$ cat src/rtl/bit_scan_mux.sv
// Single-bit channel multiplexer with a direct-select mode and a stepped scan mode.
// The scan mode latches a snapshot of every channel and presents one channel per step strobe.
module bit_scan_mux #(
  parameter int NUM_IN    = 10,
  parameter int SEL_WIDTH = 4,
  parameter int OUT_WIDTH = 32
) (
  input  logic                 clk,
  input  logic                 rst,
  input  logic [NUM_IN-1:0]    in_bits,
  input  logic [SEL_WIDTH-1:0] sel,
  input  logic                 mode,
  input  logic                 start,
  input  logic                 step,
  output logic [OUT_WIDTH-1:0] mux_out,
  output logic [SEL_WIDTH-1:0] cur_sel,
  output logic                 valid,
  output logic                 busy,
  output logic                 done
);

  if (NUM_IN < 2 || NUM_IN > 16) begin : g_bad_num_in
    $error("bit_scan_mux: NUM_IN must be in 2..16");
  end
  if ((2 ** SEL_WIDTH) < NUM_IN) begin : g_bad_sel_width
    $error("bit_scan_mux: SEL_WIDTH too narrow for NUM_IN");
  end
  if (OUT_WIDTH < 1) begin : g_bad_out_width
    $error("bit_scan_mux: OUT_WIDTH must be at least 1");
  end

  typedef enum logic {IDLE, SCAN} state_e;

  localparam logic [SEL_WIDTH-1:0] LAST_CH    = SEL_WIDTH'(NUM_IN - 1);
  localparam logic [SEL_WIDTH:0]   NUM_IN_EXT = (SEL_WIDTH + 1)'(NUM_IN);

  state_e               state_q, state_d;
  logic [SEL_WIDTH-1:0] cnt_q, cnt_d;
  logic [SEL_WIDTH-1:0] cur_sel_q, cur_sel_d;
  logic [NUM_IN-1:0]    snap_q, snap_d;
  logic                 bit_q, bit_d;
  logic                 valid_q, valid_d;
  logic                 busy_q, busy_d;
  logic                 done_q, done_d;
  logic                 sel_in_range;

  // Out-of-range selects read as zero rather than indexing past in_bits.
  assign sel_in_range = ({1'b0, sel} < NUM_IN_EXT);

  always_comb begin
    state_d   = state_q;
    cnt_d     = cnt_q;
    cur_sel_d = cur_sel_q;
    snap_d    = snap_q;
    bit_d     = bit_q;
    busy_d    = busy_q;
    valid_d   = 1'b0;
    done_d    = 1'b0;
    case (state_q)
      IDLE: begin
        if (mode) begin
          // start wins over a coincident step; the step is simply dropped
          if (start) begin
            snap_d  = in_bits;
            cnt_d   = '0;
            state_d = SCAN;
            busy_d  = 1'b1;
          end
        end else begin
          cur_sel_d = sel;
          bit_d     = sel_in_range ? in_bits[sel] : 1'b0;
        end
      end
      SCAN: begin
        if (step) begin
          bit_d     = snap_q[cnt_q];
          cur_sel_d = cnt_q;
          valid_d   = 1'b1;
          if (cnt_q == LAST_CH) begin
            done_d  = 1'b1;
            state_d = IDLE;
            busy_d  = 1'b0;
            cnt_d   = '0;
          end else begin
            cnt_d = cnt_q + 1'b1;
          end
        end
      end
      default: begin
        state_d = IDLE;
        busy_d  = 1'b0;
      end
    endcase
  end

  always_ff @(posedge clk) begin
    if (rst) begin
      state_q   <= IDLE;
      cnt_q     <= '0;
      cur_sel_q <= '0;
      snap_q    <= '0;
      bit_q     <= 1'b0;
      valid_q   <= 1'b0;
      busy_q    <= 1'b0;
      done_q    <= 1'b0;
    end else begin
      state_q   <= state_d;
      cnt_q     <= cnt_d;
      cur_sel_q <= cur_sel_d;
      snap_q    <= snap_d;
      bit_q     <= bit_d;
      valid_q   <= valid_d;
      busy_q    <= busy_d;
      done_q    <= done_d;
    end
  end

  assign mux_out = OUT_WIDTH'(bit_q);
  assign cur_sel = cur_sel_q;
  assign valid   = valid_q;
  assign busy    = busy_q;
  assign done    = done_q;

endmodule

$ cat config.mk
export PLATFORM = asap7
export DESIGN_NAME = bit_scan_mux
export DESIGN_NICKNAME = d
export VERILOG_FILES = /design/src/rtl/bit_scan_mux.sv
export SDC_FILE = /design/constraint.sdc
export NUM_CORES = 1
export LEC_CHECK = 0
export ABC_AREA = 1
export BUFFER_PORTS_ARGS = -buffer_cell BUFx2_ASAP7_75t_R
export CAP_MARGIN = 30
export CELL_PAD_IN_SITES_DETAIL_PLACEMENT = 1
export CELL_PAD_IN_SITES_GLOBAL_PLACEMENT = 2
export CORE_ASPECT_RATIO = 1.4
export CORE_MARGIN = 1
export CORE_UTILIZATION = 32
export CORNER = TC
export DETAILED_ROUTE_END_ITERATION = 10
export GPL_TIMING_DRIVEN = 0
export MAX_ROUTING_LAYER = M5
export PLACE_DENSITY_LB_ADDON = 0.1
export SYNTH_ARGS = -nofsm -noshare
export SYNTH_HDL_FRONTEND = slang
export SYNTH_SLANG_ARGS = --single-unit
$ cat constraint.sdc
# times in ps, capacitances in fF
create_clock -name clk -period 370 [get_ports clk]
set_input_delay 55.5 -clock clk [delete_from_list [all_inputs] [get_ports clk]]
set_output_delay 55.5 -clock clk [all_outputs]
set_load 2 [all_outputs]
$ cat asap7_excerpts/config.mk
# Some lines of asap7/config.mk
# The design's config.mk overrides what is set with ?=.
export DONT_USE_CELLS          = *x1p*_ASAP7* *xp*_ASAP7*
export DONT_USE_CELLS          += SDF* ICG*
export PLACE_DENSITY ?= 0.60
export MIN_ROUTING_LAYER       ?= M2
export MIN_CLK_ROUTING_LAYER   ?= M4
export MAX_ROUTING_LAYER       ?= M7
$ cat asap7_excerpts/tech.lef
# Some lines of asap7/lef/asap7_tech_1x_201209.lef
LAYER M1
  TYPE ROUTING ;
  DIRECTION VERTICAL ;
  PITCH 0.036 ;
  WIDTH 0.018 ;
END M1
LAYER M2
  TYPE ROUTING ;
  DIRECTION HORIZONTAL ;
  WIDTH 0.018 ;
  PITCH 0.045 0.036 ;
END M2
LAYER M3
  TYPE ROUTING ;
  DIRECTION VERTICAL ;
  PITCH 0.036 ;
  WIDTH 0.018 ;
END M3
LAYER M4
  TYPE ROUTING ;
  DIRECTION HORIZONTAL ;
  PITCH 0.048 ;
  WIDTH 0.024 ;
END M4
LAYER M5
  TYPE ROUTING ;
  DIRECTION VERTICAL ;
  PITCH 0.048 ;
  WIDTH 0.024 ;
END M5
LAYER M6
  TYPE ROUTING ;
  DIRECTION HORIZONTAL ;
  PITCH 0.064 ;
  WIDTH 0.032 ;
END M6
LAYER M7
  TYPE ROUTING ;
  DIRECTION VERTICAL ;
  PITCH 0.064 ;
  WIDTH 0.032 ;
  TYPE ROUTING ;
  DIRECTION VERTICAL ;
END M7
# Some lines of asap7/lef/asap7sc7p5t_28_R_1x_220121a.lef
SITE asap7sc7p5t
  CLASS CORE ;
  SIZE 0.054 BY 0.270 ;
END asap7sc7p5t
$ cat asap7_excerpts/setRC.tcl
# Some lines of asap7/setRC.tcl
# Resistance in kohm and capacitance in fF, per um of wire. Final timing uses extracted values instead.
set_layer_rc -layer M2 -resistance 4.62311E-02 -capacitance 1.84542E-01
set_layer_rc -layer M3 -resistance 3.63251E-02 -capacitance 1.53955E-01
set_layer_rc -layer M4 -resistance 2.03083E-02 -capacitance 1.89434E-01
set_layer_rc -layer M5 -resistance 1.93005E-02 -capacitance 1.71593E-01
set_layer_rc -layer M6 -resistance 1.18619E-02 -capacitance 1.76146E-01
set_layer_rc -layer M7 -resistance 1.25311E-02 -capacitance 1.47030E-01
set_wire_rc -signal -resistance 3.23151E-02 -capacitance 1.73323E-01
set_wire_rc -clock -resistance 5.13971E-02 -capacitance 1.44549E-01
$ cat asap7_excerpts/cells.lib
/* An excerpt, not the whole library; the values are those that the flow read. It holds, for a
   selection of cell families, the type with the most instances after synthesis of the first run. It
   also covers part of the worst setup path after synthesis of the first run. Some of that path's
   arcs have their delay table, in full. Further tables are examples, with their first few index
   points only. All files have the units and conditions of the first. Everything else is left out.
   */
/* asap7/lib/NLDM/asap7sc7p5t_AO_RVT_TT_nldm_211120.lib.gz */
library (asap7sc7p5t_AO_RVT_TT_nldm_211120) {
  delay_model : table_lookup;
  capacitive_load_unit (1,ff);
  leakage_power_unit : "1pW";
  time_unit : "1ps";
  voltage_unit : "1V";
  nom_temperature : 25;
  nom_voltage : 0.7;
  operating_conditions (PVT_0P7V_25C) {
    process : 1;
    temperature : 25;
    voltage : 0.7;
  }
  cell (AOI21x1_ASAP7_75t_R) {
    area : 0.11664;
    leakage_power () {
      value : 126.959;
    }
    pin (Y) {
      direction : output;
      function : "(!A1 * !B) + (!A2 * !B)";
      max_capacitance : 23.04;
    }
    pin (A1) {
      direction : input;
      capacitance : 1.11252;
      rise_capacitance : 1.09883;
      fall_capacitance : 1.11252;
    }
    pin (A2) {
      direction : input;
      capacitance : 0.963289;
      rise_capacitance : 0.963289;
      fall_capacitance : 0.962465;
    }
    pin (B) {
      direction : input;
      capacitance : 1.13437;
      rise_capacitance : 1.13437;
      fall_capacitance : 1.1324;
    }
  }
}
/* asap7/lib/NLDM/asap7sc7p5t_INVBUF_RVT_TT_nldm_220122.lib.gz */
library (asap7sc7p5t_INVBUF_RVT_TT_nldm_211120) {
  lu_table_template (delay_template_7x7_x1) {
    variable_1 : input_net_transition;
    variable_2 : total_output_net_capacitance;
  }
  power_lut_template (power_template_7x7_x1) {
    variable_1 : input_transition_time;
    variable_2 : total_output_net_capacitance;
  }
  cell (BUFx2_ASAP7_75t_R) {
    area : 0.0729;
    leakage_power () {
      value : 136.426;
    }
    pin (Y) {
      direction : output;
      function : "A";
      max_capacitance : 92.16;
      internal_power () {
        related_pin : "A";
        rise_power (power_template_7x7_x1) {
          index_1 ("5, 10");
          index_2 ("1.44, 2.88, 5.76");
          values ( \
            "0.173793, 0.182104, 0.189609", \
            "0.170148, 0.177769, 0.186268" \
          );
        }
      }
    }
    pin (A) {
      direction : input;
      capacitance : 0.534279;
      rise_capacitance : 0.534279;
      fall_capacitance : 0.53423;
    }
  }
  cell (BUFx6f_ASAP7_75t_R) {
    area : 0.1458;
    pin (Y) {
      direction : output;
      function : "A";
      max_capacitance : 184.32;
      timing () {
        related_pin : "A";
        timing_sense : positive_unate;
        timing_type : combinational;
        cell_rise (delay_template_7x7_x1) {
          index_1 ("5, 10, 20, 40, 80, 160, 320");
          index_2 ("2.88, 5.76, 11.52, 23.04, 46.08, 92.16, 184.32");
          values ( \
            "14.6889, 17.1104, 21.3629, 29.3102, 44.8283, 75.684, 137.297", \
            "16.4199, 18.8364, 23.095, 31.0416, 46.5694, 77.4367, 139.047", \
            "19.7255, 22.1322, 26.3731, 34.3126, 49.7557, 80.5637, 142.182", \
            "24.7103, 27.1907, 31.4782, 39.4574, 54.9336, 85.8037, 147.427", \
            "31.5073, 34.1041, 38.4662, 46.4557, 61.9693, 92.7839, 154.335", \
            "40.4254, 43.3018, 47.886, 55.9021, 71.342, 102.21, 164.215", \
            "51.7087, 55.0676, 60.1395, 68.4044, 83.7605, 114.497, 176.085" \
          );
        }
      }
    }
    pin (A) {
      direction : input;
      capacitance : 1.20287;
      rise_capacitance : 1.20169;
      fall_capacitance : 1.20287;
    }
  }
  cell (INVx1_ASAP7_75t_R) {
    area : 0.04374;
    leakage_power () {
      value : 51.1588;
    }
    pin (Y) {
      direction : output;
      function : "!A";
      max_capacitance : 46.08;
    }
    pin (A) {
      direction : input;
      capacitance : 0.619928;
      rise_capacitance : 0.619928;
      fall_capacitance : 0.619647;
    }
  }
  cell (INVx3_ASAP7_75t_R) {
    area : 0.0729;
    pin (Y) {
      direction : output;
      function : "!A";
      max_capacitance : 92.16;
      timing () {
        related_pin : "A";
        timing_sense : negative_unate;
        timing_type : combinational;
        cell_rise (delay_template_7x7_x1) {
          index_1 ("5, 10, 20, 40, 80, 160, 320");
          index_2 ("1.44, 2.88, 5.76, 11.52, 23.04, 46.08, 92.16");
          values ( \
            "5.67439, 7.67368, 11.4875, 19.1466, 34.3457, 64.7798, 125.608", \
            "7.34111, 9.49277, 13.3293, 20.9663, 36.239, 66.6244, 127.381", \
            "9.74644, 12.6132, 17.0909, 24.6852, 39.9343, 70.3694, 131.102", \
            "12.9711, 17.0825, 23.2044, 32.3012, 47.6313, 77.7937, 138.528", \
            "17.4145, 23.0968, 31.5099, 44.1466, 62.6598, 93.1157, 153.597", \
            "23.4806, 31.1677, 43.0006, 60.4669, 86.3194, 123.729, 184.515", \
            "31.9777, 42.3692, 58.5089, 82.7628, 118.345, 170.344, 244.917" \
          );
        }
      }
    }
    pin (A) {
      direction : input;
      capacitance : 1.76686;
      rise_capacitance : 1.76574;
      fall_capacitance : 1.76686;
    }
  }
}
/* asap7/lib/NLDM/asap7sc7p5t_OA_RVT_TT_nldm_211120.lib.gz */
library (asap7sc7p5t_OA_RVT_TT_nldm_211120) {
  cell (OA21x2_ASAP7_75t_R) {
    area : 0.10206;
    leakage_power () {
      value : 177.822;
    }
    pin (Y) {
      direction : output;
      function : "(A1 * B) + (A2 * B)";
      max_capacitance : 92.16;
    }
    pin (A1) {
      direction : input;
      capacitance : 0.554684;
      rise_capacitance : 0.547145;
      fall_capacitance : 0.554684;
    }
    pin (A2) {
      direction : input;
      capacitance : 0.584891;
      rise_capacitance : 0.583924;
      fall_capacitance : 0.584891;
    }
    pin (B) {
      direction : input;
      capacitance : 0.572654;
      rise_capacitance : 0.572654;
      fall_capacitance : 0.565111;
    }
  }
}
/* asap7/lib/NLDM/asap7sc7p5t_SEQ_RVT_TT_nldm_220123.lib */
library (asap7sc7p5t_SEQ_RVT_TT_nldm_220123) {
  power_lut_template (passive_power_template_7x1) {
    variable_1 : input_transition_time;
  }
  cell (DFFHQNx1_ASAP7_75t_R) {
    area : 0.2916;
    leakage_power () {
      value : 229.737;
    }
    pin (QN) {
      direction : output;
      function : "IQN";
      max_capacitance : 46.08;
    }
    pin (CLK) {
      direction : input;
      capacitance : 0.474736;
      rise_capacitance : 0.474467;
      fall_capacitance : 0.474736;
      internal_power () {
        when : "(!D * !QN)";
        fall_power (passive_power_template_7x1) {
          index_1 ("5, 10");
          values ( \
            "0.573837, 0.570405" \
          );
        }
      }
    }
    pin (D) {
      direction : input;
      capacitance : 0.558822;
      rise_capacitance : 0.558822;
      fall_capacitance : 0.555706;
    }
    ff (IQN,IQNN) {
      clocked_on : "CLK";
      next_state : "!D";
    }
  }
}
---- Word level (Yosys, flattened, before mapping) ----
Cells that the tools add are included.
operators by class
  div/mod/pow operators ................... 0
  $add $sub $neg .......................... 1
  bitwise operators ....................... 2
  equality and inequality tests ........... 6
  reductions and logical operators ........ 6
  magnitude comparators ................... 3
  multiply operators ...................... 0
  muxes and demuxes ....................... 28
  shift operators ......................... 0
operators by type and width
  kind                                                         count
  two-way mux 4 bit                                            6
  case mux 4 bit (2 select lines)                              2
  two-way mux 1 bit                                            15
  less-than comparator 4 x 5 -> 1 bit (second input constant)  2
  binary-select mux 1 bit (select 4 bit)                       2
  inequality test 2 bit (second input constant)                4
  case mux 1 bit (2 select lines)                              3
  AND reduction 3 bit                                          2
  adder 4 x 1 -> 4 bit (second input constant)                 1
  equality test 4 bit (second input constant)                  1
  less-than comparator 4 bit (second input constant)           1
  AND reduction 4 bit                                          1
  OR reduction 3 bit                                           1
  inequality test 2 x 1 -> 1 bit (second input constant)       1
  NOT 1 bit                                                    2
  AND reduction 2 bit                                          1
  OR reduction 2 bit                                           1
storage, ports and cells
  bits in latches ......................... 0
  RAM bits ................................ 0
  register bits ........................... 23
  memories kept ........................... 0
  memory bits (read-only) ................. 0
  logic and storage cells ................. 54

---- Logic depth before layout (Yosys ltp) ----
Gate-level depths: netlist of the first run.
  depth in word-level cells ............... 5
  mapped depth ............................ 8
  depth with buffers taken out ............ 7

---- Worst setup path before layout of the first run ----
Ideal clock, no wire load.
  path kind ............................... register to register
  start ................................... reg state_q
  end ..................................... reg cnt_q[1]
  arrival ................................. 197.0 ps
  period minus slack after synthesis ...... 217.2 ps
  cell stages (with the launch flop) ...... 7
  setup slack ............................. 152.8 ps
  setup time .............................. 20.2 ps
  cells stage by stage .................... DFFHQNx1 AND3x1 BUFx6f NOR2x2 INVx3 AO21x1 AND3x2
between the ends
  word-level cells in the longest chain between the ends .. 3
  elaborated cells between the ends (all ways) .. 6
  those cells by class .................... eq/ne (3); mux (1); bitwise (1); reduce/logical (1)
ends and longest elaborated chain
  what                             RTL line  RTL
  from (decl)                      37        state_e state_q, state_d;
  from (signal assigned)           107       state_q <= state_d;
  NOT 1 bit (no line)              n/a
  inequality test 2 bit (no line)  n/a
  AND reduction 3 bit (no line)    n/a
  to (signal assigned)             108       cnt_q <= cnt_d;
  to (decl)                        38        logic [SEL_WIDTH-1:0] cnt_q, cnt_d;
Parallel ways exist; a longest one is shown, timed or not.
A chain may end at the register's enable or synchronous reset.

---- Final worst setup path of the first run ----
Ends and elaborated chain as after synthesis.

---- The excerpt's cells in the synthesized netlist of the first run ----
cells by type
  cell                           count  area (um2)
  BUFx2                          36     2.624
  INVx1                          29     1.268
  DFFHQNx1                       23     6.707
  OA21x2                         21     2.143
  AOI21x1                        17     1.983
  INVx3                          2      0.146
  BUFx6f                         1      0.146
  types not in the excerpt (18)  69     6.488
  total                          198    21.506

---- Worst setup path after synthesis of the first run, arc by arc ----
Ideal clock, no wire load.
launch
  path kind ............................... register to register
  clock arrival at the launching flip-flop .. 0.0 ps
arcs
  cell      arc        transitions   slew at the input (ps)  fanout  load capacitance (fF)  arc delay (ps)
  DFFHQNx1  CLK -> QN  rise -> rise  0.0                     6       4.25                   64.3
  AND3x1    A -> Y     rise -> rise  48.4                    1       1.20                   34.9
  BUFx6f    A -> Y     rise -> rise  17.8                    10      7.63                   22.8
  NOR2x2    B -> Y     rise -> fall  15.6                    5       4.60                   16.5
  INVx3     A -> Y     fall -> rise  25.9                    4       2.81                   13.8
  AO21x1    A1 -> Y    rise -> rise  15.2                    1       0.55                   18.2
  AND3x2    B -> Y     rise -> rise  10.4                    1       0.56                   26.6
end of the path
  arrival ................................. 197.0 ps
  data required time ...................... 349.8 ps
  setup slack ............................. 152.8 ps

==> impl_metrics.json, run 1 <==
{
  "cts_buffers": 3,
  "r2r_setup_slack_ps": 134,
  "design_area_um2": 26.83,
  "cts_setup_buffers": 0,
  "tns_ps": 0,
  "die_h_um": 11.70,
  "final_nets": 275,
  "post-synth-top-area-fraction_pct": 31.19,
  "die_w_um": 8.928,
  "drive_gt1_share_pct": 38.43,
  "hold_end": "snap_q[3]$_SDFFE_PP0P_",
  "min_from": "in_bits[3]",
  "worst_setup_path_end_kind": "flop",
  "yosysSeqAreaShare_pct": 31.19,
  "cts_max_path_buffers": 2,
  "yosysMostFrequentCell": "BUFx2",
  "rows": 35,
  "p_per_area_mw_per_mm2": 6536,
  "cts.repair.resized": 0,
  "cts_root_buffer": "BUFx2",
  "design.core.area_um2": 64.81,
  "detailed_place_hpwl_um": 398.1,
  "slowest_delay_ps": 80,
  "antenna_cells": 0,
  "grt_setup_unrepaired": "no",
  "syn_avg_cell_area_um2": 0.1086,
  "critPathLaunchType": "flop",
  "rr_startpoint": "state_q$_SDFF_PP0_",
  "postCtsHoldBufs": 0,
  "path_cells": "AND3x1 -> BUFx6f -> NOR2x2 -> INVx3 -> AO21x1 -> AND3x2",
  "maxCapViolations": 0,
  "critPathKind": "reg -> reg",
  "cp_slowest_cell": "DFFHQNx1",
  "htreeDepth": 1,
  "p_total_mw": 0.1754,
  "synth_flop_cell": "DFFHQNx1",
  "timing.rr.end": "cnt_q[1]$_SDFFE_PP0P_",
  "worst_slack_ps": 134.3,
  "fin_skew_ps": 3.967,
  "leakage_nw": 22.60,
  "setup_viol": 0,
  "synth_cell_type_count": 25,
  "cts_tree": "done",
  "drc": 0,
  "yosys-top-cells-area": "DFFHQNx1 31%, BUFx2 12%, OA21x2 10%",
  "syn_area_um2": 21.51,
  "utilization_pct": 41.39,
  "routed_wl_um": 464,
  "finalCriticalPeriod_ps": 235.7,
  "final-max-slew-violation-count": 0,
  "hold_class": "in -> reg",
  "globalRouteTotalUtil_pct": 7.377,
  "grt_max_degree": 13,
  "pin_count": 58,
  "outcome": "finished, final reports clean",
  "r2r_cells": 6,
  "postRouteAntennaNets": 0,
  "grt_pass1_vias": 1684,
  "path_max_fanout": 10,
  "synth_top_area_cell": "DFFHQNx1",
  "wl_per_cell_um": 1.428,
  "gp_congestion": 0.5162,
  "start_util_pct": 33.18,
  "arrival_ps": 275,
  "drt_iter0_drc": 13,
  "first_pass_iters": 2,
  "synthTopCellsByCount": "36 x BUFx2, 29 x INVx1, 23 x DFFHQNx1",
  "grt_overflow": 0,
  "vdd_drop_max_mv": 1.137,
  "max_freq_mhz": 4242,
  "async_flop_share_pct": 0,
  "hold_violations": 0,
  "synthCells": 198,
  "slew_headroom_pct": 80.48,
  "ys_ff_latch": 23,
  "vias": 1628,
  "routed_via_density": 5.009,
  "numPortBuffers": 23,
  "yosys_warnings": 1,
  "tightestPinTransition_ps": 62.46,
  "layout-area-overhead-vs-synth_pct": 24.74,
  "cp.required_ps": 409,
  "min_path_cells": 2,
  "placed_cell_area_um2": 26.54,
  "pre_cts_ws_ps": 129.7,
  "path_clk_slew_ps": 41,
  "fin_crit_sh_pct": 63.71,
  "grt_pass1_wl_um": 746,
  "dieArea_um2": 104.4,
  "clk_latency_ps": 50,
  "clock-sinks": 23
}
==> power breakdown <==
part           switching [mW]  internal (mW)  total, mW
logic                  0.0317         0.0255     0.0572
clock network          0.0235         0.0111     0.0346
registers             0.00335         0.0803     0.0836
==> cell families after synthesis <==
logic type	Yosys count	synth area share, %
buffers and inverters	72	20.95
other	1	0.2034
flip-flops	23	31.19
AND/OR/NAND/NOR	39	17.08
AO/OA/AOI/OAI	63	30.58
==> registers in the layout, indices dropped and copies added (netlist names) <==
register,flops
bit_q,1
busy,1
cnt_q,4
cur_sel,4
done,1
snap_q,10
state_q,1
valid,1
==> worst max-delay path by stage <==
stage                                        to  slack (ps)  depth (start not counted)                from
after floorplan           cnt_q[1]$_SDFFE_PP0P_         153                          6  state_q$_SDFF_PP0_
after global placement       bit_q$_SDFFE_PP0P_         129                          7                step
after detailed placement     bit_q$_SDFFE_PP0P_         130                          7                step
after CTS                 cnt_q[1]$_SDFFE_PP0P_         135                          6  state_q$_SDFF_PP0_
after global routing      cnt_q[1]$_SDFFE_PP0P_         125                          6  state_q$_SDFF_PP0_
final                     cnt_q[1]$_SDFFE_PP0P_         134                          6  state_q$_SDFF_PP0_
==> stage by stage <==
stage | cells | hold slack, ps
2_1_floorplan | 228 | 51.38
3_3_place_gp | 321 | 52.90
3_5_place_dp | 321 | 53.20
4_1_cts | 325 | 21.90
5_1_grt | 325 | 19.25
6_report | 325 | 22.06
==> per-layer routing <==
metal	wire (µm)	GRT usage, %	part of all wire [%]	up-vias
M7	0	-	0	-
M6	0	-	0	0
M5	47	3.321	10	0
M4	15	1.204	3.2	54
M3	234	12.53	50	67
M2	166	10.31	36	823
M1	-	-	-	684
==> cell usage in the layout, fill, tap and decap left out, types with 2 or more instances in the layout <==
| cell type | Yosys | layout |
|---|---|---|
| OA21x2 | 21 | 21 |
| OA211x2 | 2 | 2 |
| AO21x1 | 16 | 16 |
| AND3x1 | 4 | 4 |
| OAI21x1 | 7 | 7 |
| BUFx3 | 3 | 3 |
| INVx3 | 2 | 2 |
| TIELOx1 | 1 | 31 |
| OR4x1 | 2 | 2 |
| BUFx2 | 36 | 63 |
| AOI21x1 | 17 | 17 |
| NOR2x1 | 8 | 8 |
| DFFHQNx1 | 23 | 23 |
| AND2x2 | 2 | 2 |
| OR3x1 | 3 | 3 |
| INVx1 | 29 | 29 |
| NAND2x1 | 14 | 14 |
==> layout make-up <==
class | count | area (µm²)
inverters | 32 | 1.473
repair buffers | 23 | 1.677
flip-flops and latches | 23 | 6.707
plain buffers | 40 | 3.033
tie cells | 31 | 1.356
well taps | 70 | 2.041
fillers | 473 | 37.98
clock buffers | 4 | 0.2916
multi-input cells | 102 | 10.25
==> worst max-delay path, delay by kind of cell (launching register included) <==
family,cells,cell delay (ps)
DFF,1,80
and+or+nand+nor,3,83
buffers and inverters,2,38
AOI/OAI and AO/OA,1,19
No activity file was read; power rests on OpenSTA's default activity.
==> run 2, diff against run 1 <==
Settings changed: ABC_AREA 1 to 0, CORE_UTILIZATION 32 to 27.
Clock period 370 ps to 196 ps, I/O delays scaled along.
==> impl_metrics.json, run 2 <==
{
  "cp_slowest_cell": "DFFHQNx1",
  "outcome": "complete, but fails checks",
  "timing.rr.end": "cnt_q[3]$_SDFFE_PP0P_",
  "setup_viol": 21,
  "final_nets": 274,
  "critPathKind": "reg -> reg",
  "path_cells": "NAND2x1 -> OR2x6 -> AO21x1 -> XOR2x2 -> AND2x2",
  "globalRouteTotalUtil_pct": 7.056,
  "rr_startpoint": "state_q$_SDFF_PP0_",
  "antenna_cells": 0,
  "crit_family": "flip-flops",
  "yosysMostFrequentCell": "BUFx2",
  "hold_violations": 0,
  "clk_latency_ps": 49,
  "routed_wl_um": 494,
  "drt_iter0_drc": 3,
  "fin_skew_ps": 3.515,
  "synthCells": 180,
  "maxCapViolations": 0,
  "synth_cell_type_count": 26,
  "cts_buffers": 3,
  "gp_congestion": 0.4923,
  "routed-wl-m3_um": 251,
  "p_total_mw": 0.3347,
  "crit_buf_inv": 0,
  "first_pass_iters": 2,
  "intPower_mw": 0.2320,
  "worst_slack_ps": -29.11,
  "fin_crit_sh_pct": 114.9,
  "min_from": "in_bits[9]",
  "hold_class": "in -> reg",
  "yosys-top-cells-area": "DFFHQNx1 33%, BUFx2 12%, OA211x2 9.6%",
  "numPortBuffers": 25,
  "violations": "setup timing",
  "slew_headroom_pct": 78.11,
  "wl_m4_um": 23,
  "die_w_um": 9.387,
  "final-max-slew-violation-count": 0,
  "slowest_delay_ps": 81,
  "power.switching_mw": 0.1027,
  "routed_via_density": 4.824,
  "start_util_pct": 27.38,
  "vias": 1592,
  "critPathLaunchType": "flop",
  "r2r_setup_slack_ps": -29,
  "tightestPinTransition_ps": 70.04,
  "arrival_ps": 269,
  "vdd_drop_max_mv": 2.528,
  "hold_end": "snap_q[9]$_SDFFE_PP0P_",
  "min_path_cells": 2,
  "grt_overflow": 0,
  "pwr-share-seq_pct": 47.0,
  "combPwrFrac_pct": 33.3,
  "synth_top_area_cell": "DFFHQNx1",
  "r2r_cells": 5,
  "utilization_pct": 37.95,
  "drc": 0,
  "post-synth-top-area-fraction_pct": 32.51,
  "cts_max_path_buffers": 2,
  "pwr-share-clk_pct": 19.8,
  "rows": 38,
  "path_max_fanout": 8,
  "regMostFlops": "snap_q",
  "clock-sinks": 23,
  "p_per_area_mw_per_mm2": 11710,
  "die_h_um": 12.34,
  "drive_gt1_share_pct": 52.36,
  "cp.required_ps": 240,
  "yosys_warnings": 1,
  "grt_setup_unrepaired": "yes",
  "leakage_nw": 26.85,
  "htreeDepth": 1,
  "worst_setup_path_end_kind": "flop",
  "async_flop_share_pct": 0,
  "max_freq_mhz": 4442,
  "synth_flop_cell": "DFFHQNx1",
  "postRouteAntennaNets": 0,
  "sw_frac_of_total_pct": 30.69,
  "pin_count": 58,
  "cts_tree": "done",
  "grt_max_degree": 13,
  "synthTopCellsByCount": "35 x BUFx2, 23 x DFFHQNx1, 18 x INVx1",
  "path_clk_slew_ps": 43,
  "layout_common_cells": "65 x BUFx2, 31 x TIELOx1, 23 x DFFHQNx1",
  "grt_pass1_wl_um": 791,
  "routedLengthm2_um": 187,
  "syn_area_um2": 20.63,
  "ys_ff_latch": 23,
  "yosysSeqAreaShare_pct": 32.51,
  "finalCriticalPeriod_ps": 225.1,
  "syn_avg_cell_area_um2": 0.1146,
  "cts_root_buffer": "BUFx2",
  "grt_pass1_vias": 1684,
  "design.core.area_um2": 75.35,
  "final_common_cell": "BUFx2",
  "largest_reg_flops": 10,
  "tns_ps": -421.4,
  "layout-area-overhead-vs-synth_pct": 38.58,
  "wl_per_cell_um": 1.497,
  "dieArea_um2": 115.9,
  "detailed_place_hpwl_um": 387.7
}
## run 2: repair_timing
action,4_1_cts,5_1_grt
hold buffers,2,0
endpoints found under the setup margin,21,22
gates cloned,1,0
hold endpoints to repair,5,0
gates resized for setup,16,1
setup buffers,11,3
pin swaps,12,4
## run 2: cell families (layout without fill, tap and decap cells)
kind of cell	count (synthesis)	count (layout)	share of synthesized area [%]
buffers and inverters	58	102	18.52
other	1	31	0.2120
flip-flops	23	23	32.51
AO/OA/AOI/OAI	41	41	23.18
AND/OR/NAND/NOR	54	54	23.25
XOR/XNOR	3	3	2.332
## run 2: worst max-delay path by stage
stage | from | endpoint | slack [ps] | cells past startpoint
global route | state_q$_SDFF_PP0_ | cnt_q[3]$_SDFFE_PP0P_ | -35 | 5
global placement | state_q$_SDFF_PP0_ | snap_q[5]$_SDFFE_PP0P_ | -42 | 5
finish | state_q$_SDFF_PP0_ | cnt_q[3]$_SDFFE_PP0P_ | -29 | 5
floorplan | state_q$_SDFF_PP0_ | cnt_q[3]$_SDFFE_PP0P_ | -25 | 6
CTS | state_q$_SDFF_PP0_ | cnt_q[2]$_SDFFE_PP0P_ | -26 | 5
detailed placement | state_q$_SDFF_PP0_ | snap_q[9]$_SDFFE_PP0P_ | -42 | 5
## run 2: metal layers
metal  part of all wire (%)  track usage, %  vias up
M1                        -               -      681
M2                       38           10.42      811
M3                       51           12.30       62
M4                      4.7           1.312       38
M5                      6.5           1.975        0
M6                        0               -        0
M7                        0               -        -
## run 2: per-stage QoR
stage	cells	instance area [µm²]	hold slack, ps	worst slack, ps
2_1_floorplan	210	21.99	31.97	-25.05
5_1_grt	330	28.59	3.464	-35.08
4_1_cts	328	28.39	4.154	-26.24
3_3_place_gp	311	26.03	57.24	-42.14
3_5_place_dp	311	26.03	56.54	-42.24
6_report	330	28.59	4.881	-29.11
## run 2: worst reg2reg max path: stages (launching register included)
cell and delay (ps):
DFFHQNx1 81, NAND2x1 21, OR2x6 36, AO21x1 30
XOR2x2 33, AND2x2 19
## run 2: power by group through the flow
stage / Combinational (mW) / Clock, mW / Sequential (mW)
2_1_floorplan: 0.0759 / 0 / 0.162
3_3_place_gp: 0.0951 / 0 / 0.163
3_5_place_dp: 0.0951 / 0 / 0.163
4_1_cts: 0.110 / 0.0679 / 0.157
5_1_grt: 0.118 / 0.0715 / 0.158
6_report: 0.111 / 0.0662 / 0.157
## run 2: cell type report
type                            instances  area [µm²]
Buffer                                 38       3.295
Clock buffer                            4      0.2916
Fill cell                             510       46.76
Inverter                               19      0.8602
Multi-Input combinational cell         98       10.38
Sequential cell                        23       6.707
Tap cell                               76       2.216
Tie cell                               31       1.356
Timing Repair Buffer                   41       3.485
==> run 3, diff against run 2 <==
==> constraint.sdc (replaced) <==
# times in ps, capacitances in fF
create_clock -name clk -period 196 [get_ports clk]
set_input_delay 19.6 -clock clk [delete_from_list [all_inputs] [get_ports clk]]
set_output_delay 19.6 -clock clk [all_outputs]
set_load 2 [all_outputs]
==> impl_metrics.json, run 3 (same netlist as run 2, synthesis figures left out) <==
{
  "tightestPinTransition_ps": 70.18,
  "wl_per_cell_um": 1.472,
  "dieArea_um2": 115.9,
  "layout_common_cells": "75 x BUFx2, 31 x TIELOx1, 23 x DFFHQNx1",
  "vdd_drop_max_mv": 2.529,
  "critPathKind": "reg -> reg",
  "drive_gt1_share_pct": 53.99,
  "routed-wl-m3_um": 255,
  "arrival_ps": 269,
  "numPortBuffers": 25,
  "routedLengthm2_um": 186,
  "cts_tree": "done",
  "p_total_mw": 0.3371,
  "maxCapViolations": 0,
  "pin_count": 58,
  "largest_reg_flops": 10,
  "drc": 0,
  "fin_skew_ps": 3.391,
  "grt_pass1_wl_um": 803,
  "final_nets": 283,
  "start_util_pct": 27.38,
  "worst_slack_ps": -29.08,
  "grt_overflow": 0,
  "globalRouteTotalUtil_pct": 7.145,
  "cp.required_ps": 240,
  "first_pass_iters": 2,
  "cts_buffers": 3,
  "path_clk_slew_ps": 42,
  "path_max_fanout": 8,
  "drt_iter0_drc": 8,
  "setup_viol": 21,
  "vias": 1619,
  "dpl.cell_count": 311,
  "routed_via_density": 4.776,
  "slew_headroom_pct": 78.07,
  "die_h_um": 12.34,
  "critPathLaunchType": "flop",
  "grt_pass1_vias": 1718,
  "hold_violations": 0,
  "hold_slack_ps": 0.1818,
  "detailed_place_hpwl_um": 387.7,
  "r2r_setup_slack_ps": -29,
  "wl_m4_um": 25,
  "layout-area-overhead-vs-synth_pct": 41.69,
  "final-max-slew-violation-count": 0,
  "regMostFlops": "snap_q",
  "grt_max_degree": 13,
  "routed_wl_um": 499,
  "max_freq_mhz": 4443,
  "final_common_cell": "BUFx2",
  "leakage_nw": 27.39,
  "cts_root_buffer": "BUFx2",
  "worst_setup_path_end_kind": "flop",
  "design.core.area_um2": 75.35,
  "finalCriticalPeriod_ps": 225.1,
  "grt_setup_unrepaired": "yes",
  "cts_max_path_buffers": 2,
  "fin_crit_sh_pct": 114.8,
  "antenna_cells": 0,
  "rows": 38,
  "violations": "setup timing",
  "fill_cells": 520,
  "tns_ps": -418.7,
  "hold_class": "in -> reg",
  "die_w_um": 9.387,
  "htreeDepth": 1,
  "p_per_area_mw_per_mm2": 11530,
  "clk_latency_ps": 49,
  "clock-sinks": 23,
  "outcome": "complete, but fails checks",
  "postRouteAntennaNets": 0,
  "gp_congestion": 0.4923,
  "instances_no_fill": 339
}
[run 3: cell type report]
class,count,area (µm²),share of cell area (%)
plain buffers,38,3.295,11.27
clock buffers,4,0.2916,0.9975
inverters,19,0.8602,2.943
multi-input cells,98,10.38,35.51
flip-flops and latches,23,6.707,22.94
well taps,76,2.216,7.581
tie cells,31,1.356,4.638
repair buffers,50,4.126,14.11
[run 3: per-stage QoR]
| step | utilization, % | instance area [µm²] | worst slack, ps |
|---|---|---|---|
| global route | 38.80 | 29.23 | -35.08 |
| CTS | 38.64 | 29.12 | -26.24 |
| global placement | 34.54 | 26.03 | -42.14 |
| detailed placement | 34.54 | 26.03 | -42.24 |
| finish | 38.80 | 29.23 | -29.08 |
| floorplan | - | 21.99 | -25.05 |
[run 3: metal layers]
layer	vias to the layer above	GRT usage, %	share of wire, %
M1	699	-	-
M2	820	10.33	37
M3	62	12.57	51
M4	38	1.489	5.0
M5	0	1.939	6.2
M6	0	-	0
M7	-	-	0
[run 3: path summary, 6_finish.rpt]
path                                               from                      end  depth (start not counted)
worst max-delay path                 state_q$_SDFF_PP0_    cnt_q[3]$_SDFFE_PP0P_                          5
worst min-delay path                                rst        busy$_SDFFE_PP0P_                          3
worst min register to register  cur_sel[3]$_SDFFE_PP0P_  cur_sel[3]$_SDFFE_PP0P_                          1
worst max register to register       state_q$_SDFF_PP0_    cnt_q[3]$_SDFFE_PP0P_                          5
[run 3: power by group]
part           leakage (nW)  internal (mW)  switching [mW]
clock                 0.273         0.0209          0.0454
sequential             5.15          0.150         0.00682
combinational          22.0         0.0624          0.0511
[run 3: worst max-delay path: stages (launching register included)]
cell	delay [ps]
DFFHQNx1	81
NAND2x1	21
OR2x6	36
AO21x1	27
XOR2x2	33
AND2x2	19
[run 3: timing repair]
action / 4_1_cts / 5_1_grt
setup buffers: 11 / 2
pin swaps: 12 / 4
cloned: 1 / 0
hold buffers: 12 / 0
gates resized for setup: 16 / 1
setup endpoints to repair: 21 / 21
endpoints found under the hold margin: 16 / 0
